===== src/rtl/bin2bcd_converter3.sv =====
// Registered binary-to-BCD converter: lower three decimal digits of Input, 1-cycle latency.
// Optional macro BIN2BCD3_SATURATE_EN: values above 999 saturate to 999 and raise Overflow.
module bin2bcd_converter3 #(
    parameter int unsigned INPUT_BIT_WIDTH = 16
) (
    input  logic                       Clock,
    input  logic                       Reset,
    input  logic [INPUT_BIT_WIDTH-1:0] Input,
    input  logic                       InValid,
    output logic [0:3]                 Digit2,
    output logic [0:3]                 Digit1,
    output logic [0:3]                 Digit0,
    output logic                       OutValid
`ifdef BIN2BCD3_SATURATE_EN
    ,
    output logic                       Overflow
`endif
);

    localparam int unsigned W        = INPUT_BIT_WIDTH;
    // floor(W*log10(2)) + 1 decimal digits cover 2^W-1; keep at least four so the
    // digits above hundreds always exist as a slice.
    localparam int unsigned NDIG_MIN = (W * 301) / 1000 + 1;
    localparam int unsigned NDIG     = (NDIG_MIN < 4) ? 4 : NDIG_MIN;
    localparam int unsigned BW       = 4 * NDIG;

    logic [BW-1:0] bcd;
    logic [11:0]   low;

    // Shift-add-3 over every input bit, MSB first.
    always_comb begin
        bcd = '0;
        for (int i = int'(W) - 1; i >= 0; i--) begin
            for (int d = 0; d < int'(NDIG); d++) begin
                if (bcd[4*d +: 4] >= 4'd5) begin
                    bcd[4*d +: 4] = bcd[4*d +: 4] + 4'd3;
                end
            end
            bcd = {bcd[BW-2:0], Input[i]};
        end
    end

`ifdef BIN2BCD3_SATURATE_EN
    logic over;

    // Any nonzero thousands-or-above digit means the value exceeds 999.
    assign over = |bcd[BW-1:12];
    assign low  = over ? 12'h999 : bcd[11:0];
`else
    logic unused_hi;

    assign unused_hi = ^bcd[BW-1:12];
    assign low       = bcd[11:0];
`endif

    always_ff @(posedge Clock) begin
        if (!Reset) begin
            Digit2   <= 4'd0;
            Digit1   <= 4'd0;
            Digit0   <= 4'd0;
            OutValid <= 1'b0;
`ifdef BIN2BCD3_SATURATE_EN
            Overflow <= 1'b0;
`endif
        end else begin
            OutValid <= InValid;
            if (InValid) begin
                Digit2   <= low[11:8];
                Digit1   <= low[7:4];
                Digit0   <= low[3:0];
`ifdef BIN2BCD3_SATURATE_EN
                Overflow <= over;
`endif
            end
        end
    end

endmodule


===== config.mk =====
export PLATFORM = asap7
export DESIGN_NAME = bin2bcd_converter3
export DESIGN_NICKNAME = d
export VERILOG_FILES = /design/src/rtl/bin2bcd_converter3.sv
export SDC_FILE = /design/constraint.sdc
export NUM_CORES = 1
export LEC_CHECK = 0
export CAP_MARGIN = 0
export CORE_MARGIN = 0.75
export CORE_UTILIZATION = 55
export CORNER = TC
export CTS_CLUSTER_DIAMETER = 15
export DETAILED_ROUTE_END_ITERATION = 10
export DONT_BUFFER_PORTS = 1
export GPL_TIMING_DRIVEN = 1
export HOLD_SLACK_MARGIN = 6.0
export PLACE_DENSITY = 0.73
export REMOVE_ABC_BUFFERS = 1
export SETUP_SLACK_MARGIN = 15.0
export SLEW_MARGIN = 20
export SYNTH_ARGS = -nofsm -noshare
export SYNTH_HDL_FRONTEND = slang
export SYNTH_SLANG_ARGS = --single-unit

===== constraint.sdc =====
# times in ps, capacitances in fF
create_clock -name Clock -period 1100 [get_ports Clock]
set_input_delay 220 -clock Clock [delete_from_list [all_inputs] [get_ports Clock]]
set_output_delay 220 -clock Clock [all_outputs]
set_load 5 [all_outputs]

==> impl_metrics.yaml, run 1 <==
outcome:
  outcome: "finished, final reports clean"
setup_path:
  end_kind: "flop"
  critical-path-max-stage-delay_ps: 61
  required_ps: 1144
  critPathSlowestCell: "AND4x1"
  criticalPathCategory: "in2reg"
  cp.arrival_ps: 983
  crit_fanout: 28
  path_cells: "INVx1 > OR3x1 > AO21x1 > NAND3x1 > AO21x2 > AOI211x1 > OR5x1 > AND5x1 > NAND2x1 > AO32x1 > OAI22x1 > OAI21x1 > AO21x1 > OR2x2 > AND4x1 > XNOR2x1 > OR3x1 > OA211x2 > OA21x2"
  path_delay_family: "simple AND/OR/NAND/NOR gates"
  cp-start-kind: "input port"
  cp_num_buf_inv: 1
  reg2reg_slack_ps: 951
route:
  drc: 0
  wirelength_um: 1320
  viasPerCell: 8.86
  wl_m2_um: 477
  wl_m3_um: 723
  ant_nets: 0
  wl_m4_um: 105
  first_pass_iters: 4
  wire_per_inst_um: 2.00
  vias: 5863
  first_iter_violations: 215
power_and_ir_drop:
  p_leak_nw: 49.6
  power_mw: 0.293
  netSwitchingFraction: 0.518
  clkPwrFrac: 0.034
  pwr-share-comb: 0.882
  cellInternalPower_mw: 0.141
  power_switching_mw: 0.152
  power_density_mw_per_mm2: 4400
  seqPwrFrac: 0.084
  ir_drop_mv: 3.19
placed_design:
  place_congestion: 0.585
  dpl.hpwl_um: 1030
  place_ws_ps: 119
  numPortBuffers: 0
grt:
  grt_max_degree: 29
  grt_pass1_wl_um: 2230
  grt_overflow: 0
  grt_usage: 0.0963
  grt_pass1_vias: 5139
die:
  die_x_um: 12.7
  die-area_um2: 160
  num_rows: 41
  io_pins: 32
  die_h_um: 12.7
  core-area_um2: 123
  start_util: 0.556
cts:
  cts_hold_buffers: 0
  cts-root-buf: "BUFx4"
  clk_latency_ps: 48
  path_clk_slew_ps: 16
  numClockSinks: 13
  cts_buffers: 3
  cts_resized: 0
  cts_setup_buffers: 0
  cts.path.max_buffers: 2
  cts_tree: "done"
  h-tree-depth: 1
timing:
  worst_pin_slew_ps: 120
  skew_ps: 0
  fmax_mhz: 1070
  setup_slack_ps: 161
  period_minus_slack_ps: 939
  hold_violations: 0
  slew_viol_final: 0
  fin_crit_sh: 0.853
  final.setup.tns_ps: 0
  relSlewSlack: 0.626
  rsz0062_at_grt: "no"
  finalSetupViolations: 0
synth:
  ys_ff_latch: 13
  ys_warn_count: 1
  postSynthAreaPerCell_um2: 0.109
  synth_area_um2: 68.4
  seq_area_frac_synth: 0.0554
  synth_flop_cell: "DFFHQNx1"
  postSynth.asyncResetShare: 0
  synth_top_cell_area_share: 0.0767
  yosysMostFrequentCell: "AO21x1"
  netlist_top_cells_area: "AO21x1 (7.7%), OR3x1 (5.8%), DFFHQNx1 (5.5%), AND2x2 (5.1%), OA211x2 (4.9%)"
  synth_common_cells: "AO21x1 (60), OR3x1 (45), AND2x2 (40), NAND2x1 (36), AND3x1 (32)"
  yosys.area.top_type: "AO21x1"
  synthCells: 627
  yosysUniqueCellTypes: 45
cells_and_area:
  multiInputGateArea_um2: 58.4
  fillers: 667
  final_nets: 600
  final_util: 0.540
  register_area_um2: 3.79
  syn_to_final_growth_pct: -2.77
  final_layout_size_suffix_gt1_frac: 0.271
  antenna_cells: 0
run:
  cap_violations: 0
worst_hold_path:
  hold_path_class: "reg2reg"
[through the flow]
step	cells	hold WS (ps)	cell area [um2]
after global placement	658	60.1	66.2
final	662	60.8	66.5
after floorplan	575	57.7	63.7
after detailed placement	658	60.3	66.2
after global routing	662	64.3	66.5
after CTS	662	61.0	66.5
[sequential cells by signal (all words and copies together), names as in the netlist]
register and flops:
Digit2 4, OutValid 1, Digit0 4, Digit1 4
[power by group through the flow]
| stage | Combinational [mW] | Clock [mW] | Sequential, mW |
|---|---|---|---|
| after floorplan | 0.237 | 0 | 0.0248 |
| after global placement | 0.254 | 0 | 0.0250 |
| after detailed placement | 0.258 | 0 | 0.0251 |
| after CTS | 0.258 | 0.0101 | 0.0245 |
| after global routing | 0.270 | 0.0106 | 0.0247 |
| final | 0.258 | 0.00996 | 0.0245 |
[path summary, 6_finish.rpt]
| path | startpoint | end | cells after the start |
|---|---|---|---|
| max | Input[12] | Digit1[0] | 19 |
| min | Digit0[0] | Digit0[0] | 1 |
| max reg2reg | Digit0[1] | Digit0[1] | 3 |
| min reg2reg | Digit0[0] | Digit0[0] | 1 |
[final cells by class]
class	count	share of cell area
clock buffers	4	0.00570
multi-input cells	530	0.878
flip-flops and latches	13	0.0570
inverters	32	0.0219
repair buffers	1	0.00131
well taps	82	0.0359
[per-layer routing]
layer	up-vias	track usage	share of wire
M1	2330	-	-
M2	3148	0.214	0.36
M3	364	0.223	0.55
M4	21	0.0123	0.079
M5	0	0.00980	0.011
M6	0	0	0
M7	-	0	0
[cells in the final DEF, fill, tap and decap left out, drive strengths merged, types with 6 or more instances in the layout]
cell type,n
AO32,6
AND5,9
XNOR2,11
OA211,29
AO22,6
AOI221,8
DFFHQN,13
AO21,62
OR4,20
AND3,34
OA21,24
AND2,41
AO221,18
NAND2,36
OAI21,20
NOR3,14
INV,32
OR2,14
AOI211,10
OR3,47
AND4,28
NOR2,25
AOI21,20
OR5,15
[cells by family after synthesis]
group / count (synthesis) / share of synthesized area
xor gates and xnor gates: 13 / 0.0307
DFF: 13 / 0.0554
and+or+nand+nor: 288 / 0.411
buffers and inverters: 84 / 0.0908
AOI/OAI and AO/OA: 224 / 0.403
adders and majority gates: 5 / 0.00959
Note: power is estimated with default switching activity, not from simulation.
==> run 2, diff against run 1 <==
--- a/config.mk
+++ b/config.mk
@@ -6,10 +6,12 @@
 export NUM_CORES = 1
 export LEC_CHECK = 0
 export CAP_MARGIN = 0
+export CORE_ASPECT_RATIO = 0.6
 export CORE_MARGIN = 0.75
 export CORE_UTILIZATION = 55
 export CORNER = TC
 export CTS_CLUSTER_DIAMETER = 15
+export CTS_CLUSTER_SIZE = 8
 export DETAILED_ROUTE_END_ITERATION = 10
 export DONT_BUFFER_PORTS = 1
 export GPL_TIMING_DRIVEN = 1
==> run 2 against run 1 <==
  * Global-route usage grew 1.5 points
  * Combinational power is 2% higher
  * Via count is 6.5% higher
  * Register-to-register slack hardly changed
  * Worst setup slack got worse by 18 ps
  * First-iteration DRC count increased by 32%
  * Cell count shrank 3.2%
  * Critical path type unchanged
  * Utilization grew 0.75 points
==> impl_metrics.yaml, run 2 (synthesized netlist as in run 1, its figures left out) <==
die:
  io_pins: 32
  die-area_um2: 161
  num_rows: 31
  start_util: 0.569
  die_x_um: 15.9
  core-area_um2: 120
  die_h_um: 10.1
setup_path:
  cp.arrival_ps: 994
  end_kind: "flop"
  critical-path-max-stage-delay_ps: 63
  cp_num_buf_inv: 1
  path_cells: "INVx1 > OR3x1 > AO21x1 > NAND3x1 > AO21x2 > AOI211x1 > OR5x1 > AND5x1 > NAND2x1 > AO32x1 > OAI22x1 > OAI21x1 > AO21x1 > OR2x2 > AND4x1 > AND3x1 > AOI211x1 > XNOR2x2 > OA21x2"
  critPathSlowestCell: "AND4x1"
  crit_fanout: 28
  criticalPathCategory: "in2reg"
  reg2reg_slack_ps: 952
  reg2regPathDepth: 3
  r2r_start: "Digit0[1]"
  r2r_end: "Digit0[1]"
  path_delay_family: "simple AND/OR/NAND/NOR gates"
  required_ps: 1138
  cp-start-kind: "input port"
worst_hold_path:
  hold_path_class: "reg2reg"
  hold_path_end: "Digit0[0]"
  hold_start: "Digit0[0]"
  hold_depth: 1
power_and_ir_drop:
  power_density_mw_per_mm2: 4540
  seqPwrFrac: 0.082
  p_leak_nw: 49.5
  netSwitchingFraction: 0.529
  ir_drop_mv: 1.53
  clkPwrFrac: 0.036
  power_switching_mw: 0.158
  pwr-share-comb: 0.882
  cellInternalPower_mw: 0.141
timing:
  setup_slack_ps: 144
  finalSetupViolations: 0
  rsz0062_at_grt: "no"
  fmax_mhz: 1050
  relSlewSlack: 0.522
  hold_violations: 0
  fin_crit_sh: 0.869
  skew_ps: 0
  worst_pin_slew_ps: 153
  timing.hold.ws_ps: 61.4
  slew_viol_final: 0
  period_minus_slack_ps: 956
  final.setup.tns_ps: 0
placed_design:
  numPortBuffers: 0
  dpl.hpwl_um: 1150
  place_ws_ps: 111
  place_congestion: 0.608
  dpl.cell_count: 637
route:
  drc: 0
  first_iter_violations: 283
  wirelength_um: 1500
  wire_per_inst_um: 2.34
  first_pass_iters: 4
  ant_nets: 0
  vias: 6247
  viasPerCell: 9.75
cts:
  path_clk_slew_ps: 18
  cts_setup_buffers: 0
  cts_tree: "done"
  h-tree-depth: 1
  cts-root-buf: "BUFx4"
  cts_buffers: 3
  clk_latency_ps: 49
  cts_hold_buffers: 0
  cts_resized: 0
  cts.path.max_buffers: 2
  numClockSinks: 13
cells_and_area:
  final_nets: 599
  fin_cells: 641
  mostFrequentLayoutCells: "AO21x1 (60), OR3x1 (45), AND2x2 (40)"
  final_common_cell: "AO21x1"
  fillers: 626
  syn_to_final_growth_pct: -3.75
  reg.largest.list: "Digit0 (4), Digit1 (4), Digit2 (4)"
  final_layout_size_suffix_gt1_frac: 0.269
  antenna_cells: 0
grt:
  grt_pass1_vias: 5214
  grt_pass1_wl_um: 2430
  grt_usage: 0.111
  grt_max_degree: 29
  grt_overflow: 0
run:
  cap_violations: 0
outcome:
  outcome: "finished, final reports clean"
[run 2: cell types whose count changed in the layout (fill, tap and decap cells not counted), sizes merged]
| cell | previous run | this run |
|---|---|---|
| BUF | 5 | 4 |
[run 2: stage by stage]
stage / total power [mW] / instance area, um2 / util
floorplan: 0.262 / 63.7 / -
finish: 0.299 / 65.9 / 0.548
global route: 0.310 / 65.9 / 0.548
CTS: 0.296 / 65.9 / 0.548
global placement: 0.281 / 65.5 / 0.545
detailed placement: 0.285 / 65.5 / 0.545
[run 2: cell type report]
type                    count  area, um2  share of cell area
clock buffers               4      0.379             0.00575
inverters                  32       1.46              0.0221
multi-input cells         530       58.4               0.887
flip-flops and latches     13       3.79              0.0575
well taps                  62       1.81              0.0274
[run 2: worst max path at each step]
stage,from,end,slack (ps),depth (start not counted)
2_1_floorplan,Input[12],Digit1[2],178,19
4_1_cts,Input[12],Digit1[2],164,19
6_report,Input[12],Digit1[2],144,19
5_1_grt,Input[12],Digit1[2],127,19
3_5_place_dp,Input[12],Digit1[2],111,19
3_3_place_gp,Input[12],Digit1[2],137,19
[run 2: per-layer routing]
| metal | GRT usage | part of all wire | routed length [um] | vias to the layer above |
|---|---|---|---|---|
| M7 | 0 | 0 | 0 | - |
| M6 | 0 | 0 | 0 | 0 |
| M5 | 0.00832 | 0.018 | 27 | 0 |
| M4 | 0.0250 | 0.15 | 224 | 28 |
| M3 | 0.190 | 0.42 | 636 | 564 |
| M2 | 0.313 | 0.41 | 609 | 3327 |
| M1 | - | - | - | 2328 |
[run 2: power by group through the flow]
| stage | combinational (mW) | sequential, mW | clock [mW] |
|---|---|---|---|
| after floorplan | 0.237 | 0.0248 | 0 |
| after global placement | 0.256 | 0.0251 | 0 |
| after detailed placement | 0.260 | 0.0251 | 0 |
| after CTS | 0.261 | 0.0246 | 0.0106 |
| after global routing | 0.275 | 0.0247 | 0.0111 |
| final | 0.264 | 0.0246 | 0.0106 |
